$ cat config.mk
export PLATFORM = asap7
export DESIGN_NAME = ssd_scan_ctrl
export DESIGN_NICKNAME = d
export VERILOG_FILES = /design/src/rtl/ssd_pkg.sv /design/src/rtl/ssd_hex_decoder.sv /design/src/rtl/ssd_scan_ctrl.sv
export SDC_FILE = /design/constraint.sdc
export NUM_CORES = 1
export LEC_CHECK = 0
export ABC_AREA = 1
export BUFFER_PORTS_ARGS = -buffer_cell BUFx2_ASAP7_75t_R
export CORE_MARGIN = 1.5
export CORE_UTILIZATION = 39
export CORNER = TC
export CTS_BUF_LIST = BUFx4_ASAP7_75t_R BUFx8_ASAP7_75t_R
export DETAILED_ROUTE_END_ITERATION = 16
export HOLD_SLACK_MARGIN = 10.0
export PLACE_DENSITY = 0.61
export RECOVER_POWER = 50
export SETUP_SLACK_MARGIN = 10.0
export SKIP_LAST_GASP = 1
export SLEW_MARGIN = 10
export SYNTH_ARGS = -nofsm -noshare
export SYNTH_HDL_FRONTEND = slang
export SYNTH_HIERARCHICAL = 1
export SYNTH_MINIMUM_KEEP_SIZE = 0
export SYNTH_SLANG_ARGS = --single-unit
$ cat constraint.sdc
# times in ps, capacitances in fF
create_clock -name clk -period 290 [get_ports clk]
set_clock_uncertainty 20 [all_clocks]
set_input_delay 14.5 -clock clk [delete_from_list [all_inputs] [get_ports clk]]
set_output_delay 14.5 -clock clk [all_outputs]
set_load 5 [all_outputs]
$ cat src/rtl/ssd_pkg.sv
// Shared definitions for the multiplexed seven-segment display controller:
// register map offsets, CTRL/STATUS bit positions and the scan state type.
package ssd_pkg;

  localparam logic [31:0] DATA_OFS   = 32'h0000_0000;
  localparam logic [31:0] CTRL_OFS   = 32'h0000_0004;
  localparam logic [31:0] STATUS_OFS = 32'h0000_0008;

  localparam int CTRL_EN_BIT    = 0;
  localparam int CTRL_LZB_BIT   = 1;
  localparam int CTRL_MASK_LSB  = 8;
  localparam int STATUS_GAP_BIT = 8;

  typedef enum logic {
    LIT = 1'b0,
    GAP = 1'b1
  } scan_state_e;

  // Word-granular window decode; the byte-lane bits of the address are ignored.
  function automatic logic addr_hit(input logic [31:0] addr,
                                    input logic [31:0] base,
                                    input logic [31:0] ofs);
    return addr[31:2] == (base[31:2] + ofs[31:2]);
  endfunction

endpackage

$ cat src/rtl/ssd_hex_decoder.sv
// Hex nibble to seven-segment pattern, segments gfedcba with bit0 = a,
// active-high. One instance is shared by all scanned digits.
module ssd_hex_decoder (
  input  logic [3:0] nibble,
  output logic [6:0] segments
);

  always_comb begin
    segments = 7'h00;
    case (nibble)
      4'h0: segments = 7'h3F;
      4'h1: segments = 7'h06;
      4'h2: segments = 7'h5B;
      4'h3: segments = 7'h4F;
      4'h4: segments = 7'h66;
      4'h5: segments = 7'h6D;
      4'h6: segments = 7'h7D;
      4'h7: segments = 7'h07;
      4'h8: segments = 7'h7F;
      4'h9: segments = 7'h6F;
      4'hA: segments = 7'h77;
      4'hB: segments = 7'h7C;
      4'hC: segments = 7'h39;
      4'hD: segments = 7'h5E;
      4'hE: segments = 7'h79;
      4'hF: segments = 7'h71;
      default: segments = 7'h00;
    endcase
  end

endmodule

$ cat src/rtl/ssd_scan_ctrl.sv
// Memory-mapped N-digit multiplexed seven-segment controller with a one-cycle
// dead-time gap between digits, leading-zero blanking and per-digit masking.
module ssd_scan_ctrl
  import ssd_pkg::*;
#(
  parameter int          NUM_DIGITS     = 4,
  parameter int          REFRESH_DIV    = 50000,
  parameter logic [31:0] BASE_ADDR      = 32'h0000_0100,
  parameter bit          SEG_ACTIVE_LOW = 1'b0
) (
  input  logic                  clk,
  input  logic                  reset,
  input  logic                  mem_write_enable,
  input  logic [31:0]           write_addr,
  input  logic [31:0]           write_data,
  input  logic [31:0]           read_addr,
  output logic [31:0]           read_data,
  output logic                  read_hit,
  output logic [6:0]            ssd_pins,
  output logic [NUM_DIGITS-1:0] digit_sel
);

  localparam int DW = 4 * NUM_DIGITS;
  localparam int PW = (REFRESH_DIV > 2) ? $clog2(REFRESH_DIV) : 1;

  if (NUM_DIGITS < 1 || NUM_DIGITS > 8) begin : g_bad_num_digits
    $error("ssd_scan_ctrl: NUM_DIGITS must be in 1..8");
  end
  if (REFRESH_DIV < 2) begin : g_bad_refresh_div
    $error("ssd_scan_ctrl: REFRESH_DIV must be at least 2");
  end

  logic [DW-1:0]         data_q;
  logic                  en_q, lzb_q;
  logic [NUM_DIGITS-1:0] mask_q;
  scan_state_e           state_q, state_d;
  logic [PW-1:0]         presc_q, presc_d;
  logic [2:0]            idx_q, idx_d;

  logic wr_data, wr_ctrl;
  assign wr_data = mem_write_enable && addr_hit(write_addr, BASE_ADDR, DATA_OFS);
  assign wr_ctrl = mem_write_enable && addr_hit(write_addr, BASE_ADDR, CTRL_OFS);

  // Byte-lane address bits and unimplemented data bits are deliberately dropped.
  logic unused_bits;
  assign unused_bits = ^{write_addr[1:0], read_addr[1:0], write_data};

  // NOTE: every flop is updated with <= so all registers sample pre-edge values,
  // which is also what makes a same-cycle read return the pre-write contents.
  always_ff @(posedge clk or negedge reset) begin
    if (!reset) begin
      data_q <= '0;
      en_q   <= 1'b1;
      lzb_q  <= 1'b0;
      mask_q <= '0;
    end else begin
      if (wr_data) data_q <= write_data[DW-1:0];
      if (wr_ctrl) begin
        en_q   <= write_data[CTRL_EN_BIT];
        lzb_q  <= write_data[CTRL_LZB_BIT];
        mask_q <= write_data[CTRL_MASK_LSB +: NUM_DIGITS];
      end
    end
  end

  logic [31:0] data_word, ctrl_word, status_word, read_mux;
  logic        read_match;
  assign data_word = 32'(data_q);

  always_comb begin
    ctrl_word                                 = '0;
    ctrl_word[CTRL_EN_BIT]                    = en_q;
    ctrl_word[CTRL_LZB_BIT]                   = lzb_q;
    ctrl_word[CTRL_MASK_LSB +: NUM_DIGITS]    = mask_q;
    status_word                               = '0;
    status_word[2:0]                          = idx_q;
    status_word[STATUS_GAP_BIT]               = (state_q == GAP);
  end

  always_comb begin
    read_mux   = '0;
    read_match = 1'b1;
    if (addr_hit(read_addr, BASE_ADDR, DATA_OFS))        read_mux = data_word;
    else if (addr_hit(read_addr, BASE_ADDR, CTRL_OFS))   read_mux = ctrl_word;
    else if (addr_hit(read_addr, BASE_ADDR, STATUS_OFS)) read_mux = status_word;
    else                                                 read_match = 1'b0;
  end

  always_ff @(posedge clk or negedge reset) begin
    if (!reset) begin
      read_data <= '0;
      read_hit  <= 1'b0;
    end else begin
      read_data <= read_mux;
      read_hit  <= read_match;
    end
  end

  // NOTE: next-state signals get their hold values first so no path through
  // this block can leave them unassigned and infer a latch.
  always_comb begin
    state_d = state_q;
    presc_d = presc_q;
    idx_d   = idx_q;
    if (en_q) begin
      case (state_q)
        LIT: begin
          if (presc_q == PW'(REFRESH_DIV - 1)) begin
            presc_d = '0;
            state_d = GAP;
          end else begin
            presc_d = presc_q + 1'b1;
          end
        end
        GAP: begin
          idx_d   = (idx_q == 3'(NUM_DIGITS - 1)) ? 3'd0 : idx_q + 3'd1;
          state_d = LIT;
        end
        default: state_d = LIT;
      endcase
    end
  end

  always_ff @(posedge clk or negedge reset) begin
    if (!reset) begin
      state_q <= LIT;
      presc_q <= '0;
      idx_q   <= '0;
    end else begin
      state_q <= state_d;
      presc_q <= presc_d;
      idx_q   <= idx_d;
    end
  end

  logic [3:0]            nibble;
  logic [6:0]            seg_dec;
  logic [7:0]            mask_word;
  logic                  lzb_dark, dark;
  logic [NUM_DIGITS-1:0] onehot;

  assign nibble = data_word[{idx_q, 2'b00} +: 4];

  ssd_hex_decoder u_dec (
    .nibble   (nibble),
    .segments (seg_dec)
  );

  // Leading-zero: this digit and every digit above it are zero; digit 0 always shows.
  assign lzb_dark  = lzb_q && (idx_q != 3'd0) && ((data_word >> {idx_q, 2'b00}) == 32'd0);
  assign mask_word = 8'(mask_q);
  assign dark      = mask_word[idx_q] || lzb_dark;
  assign onehot    = NUM_DIGITS'(1) << idx_q;

  logic [6:0]            seg_q;
  logic [NUM_DIGITS-1:0] sel_q;

  always_ff @(posedge clk or negedge reset) begin
    if (!reset) begin
      seg_q <= '0;
      sel_q <= '0;
    end else if (en_q && (state_q == LIT) && !dark) begin
      seg_q <= seg_dec;
      sel_q <= onehot;
    end else begin
      seg_q <= '0;
      sel_q <= '0;
    end
  end

  assign ssd_pins  = seg_q ^ {7{SEG_ACTIVE_LOW}};
  assign digit_sel = sel_q ^ {NUM_DIGITS{SEG_ACTIVE_LOW}};

endmodule

$ cat asap7_excerpts/config.mk
# Some lines of asap7/config.mk
# The design's config.mk overrides what is set with ?=.
export DONT_USE_CELLS          = *x1p*_ASAP7* *xp*_ASAP7*
export DONT_USE_CELLS          += SDF* ICG*
export MIN_ROUTING_LAYER       ?= M2
export MIN_CLK_ROUTING_LAYER   ?= M4
export MAX_ROUTING_LAYER       ?= M7
$ cat asap7_excerpts/tech.lef
# Some lines of asap7/lef/asap7_tech_1x_201209.lef
LAYER M1
  TYPE ROUTING ;
  DIRECTION VERTICAL ;
  PITCH 0.036 ;
  WIDTH 0.018 ;
END M1
LAYER M2
  TYPE ROUTING ;
  DIRECTION HORIZONTAL ;
  WIDTH 0.018 ;
  PITCH 0.045 0.036 ;
END M2
LAYER M3
  TYPE ROUTING ;
  DIRECTION VERTICAL ;
  PITCH 0.036 ;
  WIDTH 0.018 ;
END M3
LAYER M4
  TYPE ROUTING ;
  DIRECTION HORIZONTAL ;
  PITCH 0.048 ;
  WIDTH 0.024 ;
END M4
LAYER M5
  TYPE ROUTING ;
  DIRECTION VERTICAL ;
  PITCH 0.048 ;
  WIDTH 0.024 ;
END M5
LAYER M6
  TYPE ROUTING ;
  DIRECTION HORIZONTAL ;
  PITCH 0.064 ;
  WIDTH 0.032 ;
END M6
LAYER M7
  TYPE ROUTING ;
  DIRECTION VERTICAL ;
  PITCH 0.064 ;
  WIDTH 0.032 ;
  TYPE ROUTING ;
  DIRECTION VERTICAL ;
END M7
# Some lines of asap7/lef/asap7sc7p5t_28_R_1x_220121a.lef
SITE asap7sc7p5t
  CLASS CORE ;
  SIZE 0.054 BY 0.270 ;
END asap7sc7p5t
$ cat asap7_excerpts/setRC.tcl
# Some lines of asap7/setRC.tcl
# kohm/um and fF/um, for estimates until the routed wires are extracted.
set_layer_rc -layer M2 -resistance 4.62311E-02 -capacitance 1.84542E-01
set_layer_rc -layer M3 -resistance 3.63251E-02 -capacitance 1.53955E-01
set_layer_rc -layer M4 -resistance 2.03083E-02 -capacitance 1.89434E-01
set_layer_rc -layer M5 -resistance 1.93005E-02 -capacitance 1.71593E-01
set_layer_rc -layer M6 -resistance 1.18619E-02 -capacitance 1.76146E-01
set_layer_rc -layer M7 -resistance 1.25311E-02 -capacitance 1.47030E-01
set_wire_rc -signal -resistance 3.23151E-02 -capacitance 1.73323E-01
set_wire_rc -clock -resistance 5.13971E-02 -capacitance 1.44549E-01
$ cat asap7_excerpts/cells.lib
/* Excerpt of the cell library that the flow read, with its values unchanged. Cells: for some kinds
   of gate, the type with the most instances after synthesis of the first run. It also covers part
   of the worst setup path after layout of the first run. Some of that path's arcs have their delay
   table, with only the index points near the path's slews and loads. All files have the units and
   conditions of the first. Other cells, attributes and tables are omitted. */
/* asap7/lib/NLDM/asap7sc7p5t_INVBUF_RVT_TT_nldm_220122.lib.gz */
library (asap7sc7p5t_INVBUF_RVT_TT_nldm_211120) {
  delay_model : table_lookup;
  capacitive_load_unit (1,ff);
  leakage_power_unit : "1pW";
  time_unit : "1ps";
  voltage_unit : "1V";
  nom_temperature : 25;
  nom_voltage : 0.7;
  operating_conditions (PVT_0P7V_25C) {
    process : 1;
    temperature : 25;
    voltage : 0.7;
  }
  lu_table_template (delay_template_7x7_x1) {
    variable_1 : input_net_transition;
    variable_2 : total_output_net_capacitance;
  }
  cell (BUFx6f_ASAP7_75t_R) {
    area : 0.1458;
    pin (Y) {
      direction : output;
      function : "A";
      timing () {
        related_pin : "A";
        timing_sense : positive_unate;
        timing_type : combinational;
        cell_rise (delay_template_7x7_x1) {
          index_1 ("20, 40, 80");
          index_2 ("5.76, 11.52, 23.04");
          values ( \
            "22.1322, 26.3731, 34.3126", \
            "27.1907, 31.4782, 39.4574", \
            "34.1041, 38.4662, 46.4557" \
          );
        }
      }
    }
    pin (A) {
      direction : input;
      capacitance : 1.20287;
      rise_capacitance : 1.20169;
      fall_capacitance : 1.20287;
    }
  }
  cell (INVx1_ASAP7_75t_R) {
    area : 0.04374;
    leakage_power () {
      value : 51.1588;
    }
    pin (Y) {
      direction : output;
      function : "!A";
    }
    pin (A) {
      direction : input;
      capacitance : 0.619928;
      rise_capacitance : 0.619928;
      fall_capacitance : 0.619647;
    }
  }
  cell (INVx8_ASAP7_75t_R) {
    area : 0.1458;
    pin (Y) {
      direction : output;
      function : "!A";
      timing () {
        related_pin : "A";
        timing_sense : negative_unate;
        timing_type : combinational;
        cell_fall (delay_template_7x7_x1) {
          index_1 ("10, 20, 40");
          index_2 ("5.76, 11.52");
          values ( \
            "7.63751, 10.2272", \
            "9.94705, 13.3265", \
            "12.9758, 17.6664" \
          );
        }
      }
    }
    pin (A) {
      direction : input;
      capacitance : 4.61057;
      rise_capacitance : 4.61057;
      fall_capacitance : 4.60787;
    }
  }
}
/* asap7/lib/NLDM/asap7sc7p5t_SEQ_RVT_TT_nldm_220123.lib */
library (asap7sc7p5t_SEQ_RVT_TT_nldm_220123) {
  lu_table_template (delay_template_7x7) {
    variable_1 : input_net_transition;
    variable_2 : total_output_net_capacitance;
  }
  cell (DFFASRHQNx1_ASAP7_75t_R) {
    area : 0.37908;
    leakage_power () {
      value : 288.555;
    }
    pin (QN) {
      direction : output;
      function : "IQN";
      timing () {
        related_pin : "CLK";
        timing_sense : non_unate;
        timing_type : rising_edge;
        cell_rise (delay_template_7x7) {
          index_1 ("20, 40, 80");
          index_2 ("1.44, 2.88");
          values ( \
            "61.5683, 70.0939", \
            "67.1315, 75.668", \
            "75.034, 83.5705" \
          );
        }
      }
    }
    pin (CLK) {
      direction : input;
      capacitance : 0.462899;
      rise_capacitance : 0.462899;
      fall_capacitance : 0.461096;
    }
    pin (D) {
      direction : input;
      capacitance : 0.561679;
      rise_capacitance : 0.561679;
      fall_capacitance : 0.558755;
    }
    pin (RESETN) {
      direction : input;
      capacitance : 0.73979;
      rise_capacitance : 0.73979;
      fall_capacitance : 0.737324;
    }
    pin (SETN) {
      direction : input;
      capacitance : 1.07945;
      rise_capacitance : 1.07724;
      fall_capacitance : 1.07945;
    }
    ff (IQN,IQNN) {
      clear : "!SETN";
      clocked_on : "CLK";
      next_state : "!D";
      preset : "!RESETN";
    }
  }
}
/* asap7/lib/NLDM/asap7sc7p5t_SIMPLE_RVT_TT_nldm_211120.lib.gz */
library (asap7sc7p5t_SIMPLE_RVT_TT_nldm_211120) {
  lu_table_template (delay_template_7x7_x1) {
    variable_1 : input_net_transition;
    variable_2 : total_output_net_capacitance;
  }
  cell (NAND2x1_ASAP7_75t_R) {
    area : 0.08748;
    leakage_power () {
      value : 91.2355;
    }
    pin (Y) {
      direction : output;
      function : "(!A) + (!B)";
    }
    pin (A) {
      direction : input;
      capacitance : 0.990183;
      rise_capacitance : 0.990183;
      fall_capacitance : 0.953971;
    }
    pin (B) {
      direction : input;
      capacitance : 0.990331;
      rise_capacitance : 0.988843;
      fall_capacitance : 0.990331;
    }
  }
  cell (NAND2x2_ASAP7_75t_R) {
    area : 0.1458;
    pin (Y) {
      direction : output;
      function : "(!A) + (!B)";
      timing () {
        related_pin : "B";
        timing_sense : negative_unate;
        timing_type : combinational;
        cell_rise (delay_template_7x7_x1) {
          index_1 ("5, 10, 20, 40");
          index_2 ("1.44, 2.88, 5.76");
          values ( \
            "8.55846, 11.6375, 17.5814", \
            "10.295, 13.3457, 19.2224", \
            "13.4508, 16.9193, 22.8014", \
            "17.9853, 22.6464, 30.0821" \
          );
        }
      }
    }
    pin (A) {
      direction : input;
      capacitance : 1.92205;
      rise_capacitance : 1.92205;
      fall_capacitance : 1.84754;
    }
    pin (B) {
      direction : input;
      capacitance : 2.03952;
      rise_capacitance : 2.03814;
      fall_capacitance : 2.03952;
    }
  }
  cell (NOR2x2_ASAP7_75t_R) {
    area : 0.1458;
    pin (Y) {
      direction : output;
      function : "(!A * !B)";
      timing () {
        related_pin : "B";
        timing_sense : negative_unate;
        timing_type : combinational;
        cell_rise (delay_template_7x7_x1) {
          index_1 ("5, 10, 20");
          index_2 ("1.44, 2.88, 5.76");
          values ( \
            "8.34589, 11.2507, 17.0118", \
            "9.89096, 12.8734, 18.6496", \
            "12.4282, 16.01, 21.7877" \
          );
        }
      }
    }
    pin (A) {
      direction : input;
      capacitance : 1.93079;
      rise_capacitance : 1.86264;
      fall_capacitance : 1.93079;
    }
    pin (B) {
      direction : input;
      capacitance : 2.05083;
      rise_capacitance : 2.05083;
      fall_capacitance : 2.04352;
    }
  }
  cell (OR2x2_ASAP7_75t_R) {
    area : 0.08748;
    pin (Y) {
      direction : output;
      function : "(A) + (B)";
      timing () {
        related_pin : "A";
        timing_sense : positive_unate;
        timing_type : combinational;
        cell_fall (delay_template_7x7_x1) {
          index_1 ("5, 10, 20");
          index_2 ("1.44, 2.88, 5.76");
          values ( \
            "23.2918, 26.7255, 32.4017", \
            "24.6665, 28.09, 33.7801", \
            "27.2694, 30.695, 36.3814" \
          );
        }
      }
    }
    pin (A) {
      direction : input;
      capacitance : 0.506717;
      rise_capacitance : 0.495458;
      fall_capacitance : 0.506717;
    }
    pin (B) {
      direction : input;
      capacitance : 0.520764;
      rise_capacitance : 0.520764;
      fall_capacitance : 0.519559;
    }
  }
}
# The excerpt's cells in the synthesized netlist of the first run
[synth_cell_usage]
columns = ["cell_type", "count", "area_um2"]
rows = [
  ["INVx1", 90, 3.937],
  ["DFFASRHQNx1", 70, 26.536],
  ["NAND2x1", 66, 5.774],
  ["NOR2x2", 16, 2.333],
  ["NAND2x2", 5, 0.729],
  ["INVx8", 2, 0.292],
  ["OR2x2", 2, 0.175],
  ["BUFx6f", 1, 0.146],
  ["types not in the excerpt (26)", 281, 31.391],
  ["all cells", 533, 71.311],
]

# Slew, load and delay along the final worst setup path of the first run
# With extracted wires. A load is pins plus wire; the timer also models wire resistance, so a delay can differ from the table's value at that load.
[layout_launch]
path_type = "reg-to-reg"
launch_clock_arrival_ps = 63.0
[layout_path_arcs]
columns = ["cell_type", "arc", "edges", "input_wire_delay_ps", "in_slew_ps", "load_fF", "arc_delay_ps", "t_out_ps"]
rows = [
  ["DFFASRHQNx1", "CLK to QN", "rise to rise", 0.0, 23.4, 2.67, 69.7, 132.7],
  ["BUFx6f", "A to Y", "rise to rise", 0.1, 37.8, 9.50, 29.0, 161.8],
  ["INVx8", "A to Y", "rise to fall", 0.9, 19.9, 8.37, 11.3, 174.1],
  ["NAND2x2", "B to Y", "fall to rise", 0.2, 13.0, 1.76, 11.9, 186.2],
  ["NAND2x1", "B to Y", "rise to fall", 0.1, 21.5, 1.28, 12.7, 199.0],
  ["OR2x2", "A to Y", "fall to fall", 0.1, 14.5, 1.01, 24.8, 223.9],
  ["AOI21x1", "A2 to Y", "fall to rise", 0.1, 10.0, 1.27, 13.8, 237.8],
  ["BUFx6f", "A to Y", "rise to rise", 0.1, 24.7, 14.24, 28.6, 266.5],
  ["INVx8", "A to Y", "rise to fall", 2.2, 27.6, 5.23, 10.5, 279.2],
  ["NAND2x2", "B to Y", "fall to rise", 0.7, 11.8, 2.09, 12.2, 292.1],
  ["NOR2x1", "B to Y", "rise to fall", 0.1, 17.0, 2.38, 17.0, 309.2],
  ["OAI22x1", "B1 to Y", "fall to rise", 0.3, 22.4, 1.30, 18.9, 328.4],
  ["INVx2", "A to Y", "rise to fall", 0.1, 24.6, 2.08, 11.8, 340.3],
  ["NOR2x2", "B to Y", "fall to rise", 0.2, 13.2, 0.69, 9.0, 349.5],
]
[layout_capture]
arrival_time_ps = 349.6
required_time_ps = 316.9
path_slack_ps = -32.7

==> results.json, run 1 <==
{
  "outcome": "finished with violations",
  "violations": "negative setup slack",
  "drv_cap": 0,
  "cts_buffer_depth": 2,
  "start_kind": "flip-flop",
  "worstPathArrival_ps": 350,
  "max_stage_delay_ps": 70,
  "yosys.cell_types.count": 34,
  "fin_cells": 965,
  "max_freq_mhz": 3100,
  "r2r_cells": 13,
  "peakVddDrop_mv": 2.11,
  "grt_use_total_pct": 6.69,
  "io_buffers": 106,
  "vias": 5197,
  "cp.required_ps": 317,
  "gp_congestion": 0.527,
  "syn_area_sq_um": 71.3,
  "nets": 961,
  "postRouteAntennaNets": 0,
  "setup.worst_path.end": "ssd_pins[6]$_DFF_PN0_",
  "crit_start": "idx_q[0]$_DFFE_PN0P_",
  "setup_ws_ps": -32.7,
  "drtPass1Iterations": 4,
  "period_share_pct": 111,
  "fin_util_pct": 54.1,
  "num_antenna_cells": 0,
  "synth_warnings": 33,
  "grt_pass1_vias": 5222,
  "clk_pin_slew_ps": 23,
  "tightest_slew_ps": 171,
  "coreArea_sq_um": 179,
  "maxSlewViolCount": 0,
  "post_drt_wl_per_cell_microns": 1.48,
  "ios": 143,
  "final.min_clock_period_ps": 323,
  "clock-root-buffer": "BUFx4",
  "critPathKind": "reg -> reg",
  "hold_path_depth": 6,
  "grt_overflow": 0,
  "cts_buffers": 9,
  "power_mw": 0.409,
  "r2r_setup_slack_ps": -33,
  "power_density_nw_per_um2": 4230,
  "cp-end-kind": "flip-flop",
  "final_layout_size_suffix_gt1_share_pct": 41.2,
  "design.die.area_sq_um": 273,
  "ys_seq_area_share_pct": 37.2,
  "fillers": 990,
  "rows": 49,
  "via_per_inst": 5.39,
  "worstReg2RegEnd": "ssd_pins[6]$_DFF_PN0_",
  "holdWs_ps": 11.5,
  "cts.sinks": 70,
  "worstHoldPathType": "in -> reg",
  "grt_max_degree": 38,
  "rsz0062_at_grt": "true",
  "slew_headroom_pct": 46.6,
  "clk_latency_ps": 64,
  "drt_iter0_drc": 66,
  "place_ws_ps": -32.6,
  "avgSynthCellArea_sq_um": 0.134,
  "start_util_pct": 39.9,
  "dp_hpwl_mm": 1.13,
  "path_cells": "BUFx6f, INVx8, NAND2x2, NAND2x1, OR2x2, AOI21x1, BUFx6f, INVx8, NAND2x2, NOR2x1, OAI22x1, INVx2, NOR2x2",
  "grt_pass1_wl_mm": 2.37,
  "crit_path_top_delay_cell": "DFFASRHQNx1",
  "crit_fanout": 7,
  "areaGrowthSynthToFinish_pct": 35.6,
  "ys_ff_latch": 70,
  "crit_cells": 13,
  "cp_top_family": "buffers and inverters",
  "die_w_microns": 16.5,
  "synthCells": 533,
  "regToRegStartpoint": "idx_q[0]$_DFFE_PN0P_",
  "hold_viol_final": 0,
  "post-place-cells": 838,
  "h-tree-depth": 3,
  "fp.dieH_microns": 16.5,
  "leakage_nw": 85.0,
  "routed_wl_mm": 1.42,
  "setup_viol": 10,
  "crit_buf_inv": 5,
  "cts_tree": "done",
  "drc": 0
}
## logic make-up (layout without fill, tap and decap cells)
kind of cell / count (synthesis) / count (layout) / share of synthesized area [%]
other: 2 / 86 / 0.123
XOR/XNOR: 8 / 8 / 1.80
AND/OR/NAND/NOR: 240 / 240 / 35.9
AO/OA/AOI/OAI: 81 / 81 / 13.1
buffers and inverters: 132 / 382 / 11.9
flip-flops: 70 / 70 / 37.2
## how the worst min path moves through the flow
stage                   from                 endpoint  slack [ps]
2_1_floorplan          reset         en_q$_DFFE_PN1P_         -32
3_3_place_gp           reset  presc_q[15]$_DFFE_PN0P_           3
3_5_place_dp           reset  presc_q[15]$_DFFE_PN0P_           4
4_1_cts        read_addr[23]   read_data[8]$_DFF_PN0_          10
5_1_grt         read_addr[3]   read_data[2]$_DFF_PN0_          12
6_report        read_addr[3]       read_hit$_DFF_PN0_          11
## worst register-to-register path: cells and delay by family (launching register included)
| kind | cells | stage delay, ps |
|---|---|---|
| buffers and inverters | 5 | 95 |
| AOI/OAI and AO/OA | 2 | 33 |
| and+or+nand+nor | 6 | 89 |
| DFF | 1 | 70 |
## stage by stage
| step | setup TNS (ps) | area [sq um] |
|---|---|---|
| final | -254 | 96.7 |
| after CTS | -265 | 96.5 |
| after global routing | -387 | 96.7 |
| after global placement | -213 | 86.8 |
| after detailed placement | -250 | 86.8 |
| after floorplan | -211 | 75.2 |
## synthesized netlist by cell type
cell type / count / area (sq um)
BUFx6f: 1 / 0.146
INVx5: 1 / 0.102
BUFx12f: 6 / 1.57
NAND2x2: 5 / 0.729
BUFx2: 22 / 1.60
OR3x1: 5 / 0.437
INVx8: 2 / 0.292
AND3x1: 14 / 1.22
NAND3x2: 1 / 0.292
BUFx4f: 1 / 0.117
AND4x1: 4 / 0.408
BUFx3: 4 / 0.350
NOR2x1: 62 / 5.42
AOI21x1: 17 / 1.98
TIELOx1: 1 / 0.0437
TIEHIx1: 1 / 0.0437
OA21x2: 5 / 0.510
OAI22x1: 6 / 0.875
XOR2x2: 6 / 0.962
INVx2: 3 / 0.175
AO21x1: 8 / 0.700
NAND3x1: 32 / 5.13
NOR3x1: 11 / 1.76
OAI21x1: 44 / 5.13
NOR2x2: 16 / 2.33
INVx4: 1 / 0.0875
XNOR2x2: 2 / 0.321
NAND2x1: 66 / 5.77
DFFASRHQNx1: 70 / 26.5
INVx3: 1 / 0.0729
INVx1: 90 / 3.94
OR2x2: 2 / 0.175
AO22x1: 1 / 0.131
AND2x2: 22 / 1.92
## per-layer routing
| layer | global-route usage [%] | vias to the layer above | routed length, microns |
|---|---|---|---|
| M2 | 13.6 | 2728 | 524 |
| M1 | - | 2198 | - |
| M7 | 0 | - | 0 |
| M6 | 0 | 0 | 0 |
| M3 | 14.1 | 200 | 728 |
| M4 | 2.63 | 71 | 104 |
| M5 | 2.22 | 0 | 67 |
## registers in the layout, summed over array words and instances, names as in the netlist
register,count
digit_sel,4
lzb_q,1
mask_q,4
ssd_pins,7
read_hit,1
en_q,1
read_data,16
presc_q,16
data_q,16
state_q,1
idx_q,3
## where the power goes
group | internal (mW) | leakage, nW | total (mW) | switching, mW
Sequential | 0.152 | 9.79 | 0.152 | 0.00000000559
Clock | 0.0812 | 1.89 | 0.189 | 0.108
Combinational | 0.0277 | 73.3 | 0.0672 | 0.0395
## repair_timing
| item | in CTS | in global routing |
|---|---|---|
| gates resized for setup | 6 | 1 |
| hold endpoints to repair | 100 | 1 |
| cloned | 1 | 0 |
| setup buffers | 2 | 3 |
| hold buffers | 104 | 1 |
| pin swaps | 8 | 3 |
| setup endpoints to repair | 10 | 12 |
## area by class of cell
| class | count | area, sq um | share of cell area (%) |
|---|---|---|---|
| clock buffer | 11 | 1.20 | 1.24 |
| timing repair buffer | 268 | 20.7 | 21.5 |
| clock inverter | 5 | 0.408 | 0.422 |
| tie | 86 | 3.76 | 3.89 |
| sequential | 70 | 26.5 | 27.4 |
| multi-input combinational | 329 | 36.4 | 37.6 |
| tap | 98 | 2.86 | 2.96 |
| inverter | 98 | 4.81 | 4.98 |
## placed cells by master (no fill, tap or decap), types with 5 or more instances in the layout
cell type,n
AOI21x1,17
BUFx4,10
OR3x1,5
TIELOx1,16
DFFASRHQNx1,70
NAND2x1,67
BUFx3,48
OA21x2,5
AND2x2,19
NAND3x1,32
BUFx6f,7
TIEHIx1,70
NOR2x2,16
AO21x1,8
INVx2,9
AND3x1,13
OAI22x1,6
NOR3x1,11
NOR2x1,62
BUFx2,213
OAI21x1,44
XOR2x2,6
INVx1,84
Power figures use the tool's default switching activity.
==> inputs of run 2 (changes only) <==
BUFFER_PORTS_ARGS = -buffer_cell BUFx4_ASAP7_75t_R   (was -buffer_cell BUFx2_ASAP7_75t_R)
CORE_MARGIN = unset   (was 1.5)
==> run 2 against run 1 <==
Effect of this change:
- the run still ends with negative setup slack unresolved
- die area down 12%
- critical path depth decreased by 1
- count of clock-buffer cells in the layout did not move
- core utilization increased by 0.73 points
- routed wire length down 0.56%
- first-iteration DRC count grew 62%
- design area is 0.93% higher
- sequential power about the same
- worst setup slack better by 2.4 ps
- hold slack gained 1.3 ps
- via count up 0.19%
- critical endpoint is now ssd_pins[5]$_DFF_PN0_
==> results.json, run 2 (synthesis gave the netlist of run 1 again) <==
{
  "via_per_inst": 5.57,
  "crit_fanout": 8,
  "fin_util_pct": 54.9,
  "grt_pass1_vias": 5281,
  "tightest_slew_ps": 197,
  "final_layout_size_suffix_gt1_share_pct": 39.5,
  "grt_max_degree": 45,
  "fillers": 988,
  "worstHoldPathType": "in -> reg",
  "final_common_cell": "BUFx4",
  "peakVddDrop_mv": 1.67,
  "start_kind": "flip-flop",
  "setup_viol": 10,
  "num_antenna_cells": 0,
  "drv_cap": 0,
  "cts_tree": "done",
  "areaGrowthSynthToFinish_pct": 36.8,
  "m3_length_microns": 728,
  "cts_buffer_depth": 2,
  "grt_pass1_wl_mm": 2.37,
  "start_util_pct": 40.1,
  "max_freq_mhz": 3120,
  "period_share_pct": 110,
  "outcome": "finished with violations",
  "final.min_clock_period_ps": 320,
  "gp_congestion": 0.533,
  "max_stage_delay_ps": 72,
  "route.m4.wl_microns": 102,
  "die_w_microns": 15.5,
  "cts.sinks": 70,
  "clock-root-buffer": "BUFx4",
  "cp-end-kind": "flip-flop",
  "rsz0062_at_grt": "true",
  "drc": 0,
  "clk_pin_slew_ps": 23,
  "crit_path_top_delay_cell": "DFFASRHQNx1",
  "critPathKind": "reg -> reg",
  "slew_headroom_pct": 38.6,
  "setup_ws_ps": -30.2,
  "ios": 143,
  "layout_common_cells": "BUFx4, INVx1, BUFx2",
  "h-tree-depth": 3,
  "fp.dieH_microns": 15.5,
  "reg_top3": "data_q (16), presc_q (16), read_data (16)",
  "dp_hpwl_mm": 1.11,
  "worstPathArrival_ps": 346,
  "crit_buf_inv": 4,
  "path_cells": "BUFx6f, INVx8, NAND2x2, NAND2x1, OR2x2, AOI21x1, BUFx6f, AOI21x1, NOR2x1, OAI21x1, INVx2, NOR2x2",
  "m2Wirelength_microns": 513,
  "vias": 5207,
  "cp.required_ps": 316,
  "coreArea_sq_um": 178,
  "hold_viol_final": 0,
  "grt_overflow": 0,
  "leakage_nw": 88.9,
  "cp_top_family": "buffers and inverters",
  "postRouteAntennaNets": 0,
  "drtPass1Iterations": 2,
  "design.die.area_sq_um": 241,
  "place_ws_ps": -35.1,
  "post_drt_wl_per_cell_microns": 1.51,
  "routed_wl_mm": 1.42,
  "drt_iter0_drc": 107,
  "cts_buffers": 9,
  "grt_use_total_pct": 7.52,
  "io_buffers": 106,
  "routed.top_layer": "M5",
  "maxSlewViolCount": 0,
  "power_density_nw_per_um2": 4130,
  "violations": "negative setup slack",
  "nets": 932,
  "clk_latency_ps": 63,
  "rows": 49
}
run 2: cell types whose count changed in the layout (fill, tap and decap cells not counted), moves of 3 or more:
cell / before / now
BUFx6f: 7 / 10
BUFx2: 213 / 81
BUFx3: 48 / 42
INVx1: 84 / 81
INVx2: 9 / 13
BUFx4: 10 / 117
run 2: final cells by class:
cell class              count  area, sq um  share of cell area (%)
clock buffers              11         1.12                    1.15
repair buffers            239         21.9                    22.4
well taps                  98         2.86                    2.93
flip-flops and latches     70         26.5                    27.2
tie cells                  86         3.76                    3.85
clock inverters             4        0.292                   0.299
inverters                  98         4.86                    4.98
multi-input cells         329         36.3                    37.2
run 2: metal layers:
| layer | vias to the layer above | global-route usage, % |
|---|---|---|
| M1 | 2140 | - |
| M2 | 2751 | 15.5 |
| M3 | 236 | 15.7 |
| M4 | 80 | 2.78 |
| M5 | 0 | 2.72 |
| M6 | 0 | 0 |
| M7 | - | 0 |
run 2: timing repair:
item,4_1_cts,5_1_grt
hold endpoints to repair,100,0
hold buffers,78,0
endpoints found under the setup margin,10,13
setup buffers,1,3
gates cloned,2,0
gates resized for setup,6,9
pin swaps,4,9
run 2: tightest hold or removal path: stages:
cell     delay [ps]
BUFx2            15
BUFx4            24
BUFx2            19
NAND3x1          13
BUFx2            19
NAND2x1           7
run 2: final timing paths:
check                                      start                     end  slack [ps]  cells past startpoint
min in group asynchronous                  reset  presc_q[6]$_DFFE_PN0P_          36                      5
max reg2reg                 idx_q[0]$_DFFE_PN0P_   ssd_pins[5]$_DFF_PN0_         -30                     12
min reg2reg                mask_q[1]$_DFFE_PN0P_  read_data[9]$_DFF_PN0_          35                      1
max in group asynchronous                  reset        en_q$_DFFE_PN1P_         126                      5
max                         idx_q[0]$_DFFE_PN0P_   ssd_pins[5]$_DFF_PN0_         -30                     12
min                                write_data[2]   data_q[2]$_DFFE_PN0P_          13                      6
run 2: through the flow:
stage          hold WS, ps  area (sq um)  power, mW  instances  TNS, ps
3_3_place_gp          20.5          89.8      0.221        836     -230
4_1_cts               11.1          97.4      0.405        932     -279
3_5_place_dp          20.5          89.8      0.222        836     -279
5_1_grt               10.9          97.6      0.419        935     -398
6_report              12.8          97.6      0.403        935     -257
2_1_floorplan        -32.2          75.2      0.186        617     -211
run 2: where the power goes:
| group | total (mW) | internal [mW] | switching, mW |
|---|---|---|---|
| Sequential | 0.152 | 0.152 | 0.00000000697 |
| Clock | 0.176 | 0.0731 | 0.103 |
| Combinational | 0.0752 | 0.0362 | 0.0390 |
==> inputs of run 3 (changes only) <==
CAP_MARGIN = 10   (was unset)
PLACE_DENSITY = 0.62   (was 0.61)
SYNTH_HIERARCHICAL = unset   (was 1)
SYNTH_MINIMUM_KEEP_SIZE = unset   (was 0)
==> run 3 against run 2 <==
Effect of this change:
- clock power is 9% higher
- total power is 9.8% higher
- sequential power is 22% higher
- design area is 7.5% lower
- the run still ends with negative setup slack unresolved
- area after synthesis is 13% lower
- highest routed layer unchanged
- combinational power is 12% lower
==> results.json, run 3 <==
{
  "coreArea_sq_um": 156,
  "grt_max_degree": 42,
  "pwr-share-seq_pct": 41.8,
  "io_buffers": 106,
  "cts.sinks": 70,
  "routed_wl_mm": 1.28,
  "design.die.area_sq_um": 214,
  "crit_buf_inv": 4,
  "max_stage_delay_ps": 63,
  "internal_power_mw": 0.306,
  "clk_latency_ps": 63,
  "cts_buffer_depth": 2,
  "crit_fanout": 9,
  "critPathKind": "reg -> reg",
  "drt_iter0_drc": 104,
  "worstHoldPathType": "in -> reg",
  "fp.dieH_microns": 14.6,
  "final.min_clock_period_ps": 300,
  "setup_viol": 10,
  "setup_ws_ps": -10.3,
  "hold_path_depth": 7,
  "clk_pin_slew_ps": 22,
  "worstPathArrival_ps": 327,
  "reg_top3": "data_q (16), presc_q (16), read_data (16)",
  "power_density_nw_per_um2": 4900,
  "vias": 4695,
  "synth_compound_area_share_pct": 15.9,
  "h-tree-depth": 3,
  "drc": 0,
  "swShare_pct": 30.9,
  "yosys-top-cells-area": "DFFASRHQNx1, NOR2x1, OAI21x1, NAND2x1, INVx1",
  "cts_buffers": 9,
  "areaGrowthSynthToFinish_pct": 44.8,
  "holdWs_ps": 13.1,
  "fillers": 851,
  "violations": "negative setup slack",
  "cp-end-kind": "flip-flop",
  "seq_area_sq_um": 26.5,
  "synth-xor-area-share_pct": 2.06,
  "outcome": "finished with violations",
  "syn_area_sq_um": 62.3,
  "postRouteAntennaNets": 0,
  "gp_congestion": 0.554,
  "via_per_inst": 5.44,
  "p_sw_mw": 0.137,
  "grt_pass1_vias": 4807,
  "leakage_nw": 85.9,
  "rsz0062_at_grt": "true",
  "ios": 143,
  "post_drt_wl_per_cell_microns": 1.48,
  "ys_ff_latch": 70,
  "synthFlopType": "DFFASRHQNx1",
  "yosys.cell_types.count": 31,
  "crit_cells": 10,
  "final_layout_size_suffix_gt1_share_pct": 38.8,
  "avgSynthCellArea_sq_um": 0.136,
  "synthCells": 460,
  "slew_headroom_pct": 42.3,
  "period_share_pct": 104,
  "drv_cap": 0,
  "comb_power_share_pct": 15.0,
  "synth_top_cells_by_count": "DFFASRHQNx1, INVx1, NOR2x1",
  "p_clk_share_pct": 43.2,
  "dp_hpwl_mm": 1.01,
  "tightest_slew_ps": 185,
  "synth_warnings": 1,
  "cts_tree": "done",
  "start_util_pct": 39.9,
  "rows": 46,
  "synthAdderAreaFrac_pct": 0,
  "multi_input_area_sq_um": 30.3,
  "clock-root-buffer": "BUFx4",
  "grt_use_total_pct": 7.87,
  "crit_path_top_delay_cell": "DFFASRHQNx1",
  "num_antenna_cells": 0,
  "drtPass1Iterations": 4,
  "yosys.area_share.simple_pct": 30.0,
  "hold_viol_final": 0,
  "layout_common_cells": "BUFx4, BUFx2, DFFASRHQNx1, TIEHIx1, INVx1",
  "grt_pass1_wl_mm": 2.19,
  "cp_top_family": "compound AO/OA/AOI/OAI gates",
  "final_common_cell": "BUFx4",
  "ys_seq_area_share_pct": 42.6,
  "grt_overflow": 0,
  "die_w_microns": 14.6,
  "maxSlewViolCount": 0,
  "path_cells": "BUFx6f, INVx8, NOR2x2, OAI21x1, AOI21x1, BUFx6f, BUFx3, AO21x1, AO21x1, AOI21x1",
  "synth_comb_area_leader": "simple AND/OR/NAND/NOR gates",
  "start_kind": "flip-flop",
  "nets": 865,
  "cp.required_ps": 316,
  "fin_util_pct": 57.8,
  "async_flop_share_pct": 100,
  "yosysTopAreaCellShare_pct": 42.6,
  "peakVddDrop_mv": 2.04,
  "max_freq_mhz": 3330,
  "r2r_cells": 10,
  "yosysTopAreaCell": "DFFASRHQNx1"
}
run 3: cell count changes in the layout (fill, tap and decap cells not counted), sizes merged, moves of 10 or more:
cell   before  now
NAND2      71   48
AND2       22   11
OR4         0   10
NAND3      33   11
INV       102   80
run 3: power by group through the flow:
stage	Clock, mW	Combinational [mW]	Sequential (mW)
after floorplan	0	0.0222	0.191
after global placement	0	0.0552	0.191
after detailed placement	0	0.0556	0.191
after CTS	0.195	0.0665	0.185
after global routing	0.205	0.0703	0.185
final	0.191	0.0664	0.185
run 3: metal layers:
metal	global-route usage [%]	up-vias	wire, microns
M4	3.00	68	119
M3	15.3	232	611
M5	3.30	0	64
M6	0	0	0
M1	-	1960	-
M7	0	-	0
M2	17.1	2435	481
run 3: worst register-to-register path, stage by stage, from the launching register on:
cell,delay (ps)
DFFASRHQNx1,63
BUFx6f,29
INVx8,15
NOR2x2,14
OAI21x1,16
AOI21x1,23
BUFx6f,27
BUFx3,21
AO21x1,22
AO21x1,24
AOI21x1,12
run 3: layout make-up:
class                   count  area share, %
multi-input cells         285           33.5
flip-flops and latches     70           29.4
repair buffers            239           24.3
tie cells                  86           4.17
inverters                  75           3.84
well taps                  92           2.97
clock buffers              11           1.40
clock inverters             5          0.436
run 3: cell families after synthesis:
family | Yosys count
buffers and inverters | 103
flip-flops | 70
other | 2
AO/OA/AOI/OAI | 87
XOR/XNOR | 8
AND/OR/NAND/NOR | 190
run 3: worst paths after layout:
kind	startpoint	endpoint	slack (ps)
max	idx_q[0]$_DFFE_PN0P_	ssd_pins[0]$_DFF_PN0_	-10
min reg2reg	presc_q[1]$_DFFE_PN0P_	presc_q[1]$_DFFE_PN0P_	39
min in group asynchronous	reset	ssd_pins[0]$_DFF_PN0_	27
max in group asynchronous	reset	en_q$_DFFE_PN1P_	134
max reg2reg	idx_q[0]$_DFFE_PN0P_	ssd_pins[0]$_DFF_PN0_	-10
min	read_addr[4]	read_data[1]$_DFF_PN0_	13
run 3: per-stage QoR:
stage,power [mW],instances,instance area [sq um],setup WS [ps],setup TNS [ps]
floorplan,0.213,544,66.4,-13.7,-104
global placement,0.246,758,82.0,-9.47,-49.9
detailed placement,0.247,758,82.0,-14.8,-87.0
CTS,0.446,861,90.3,-12.5,-61.6
global route,0.460,863,90.3,-19.5,-162
finish,0.443,863,90.3,-10.3,-63.9
run 3: timing repair:
item | CTS | global route
endpoints found under the hold margin | 100 | 0
pin swaps | 6 | 7
setup buffers | 3 | 2
hold buffers | 84 | 0
setup endpoints to repair | 10 | 14
resized for setup | 4 | 0
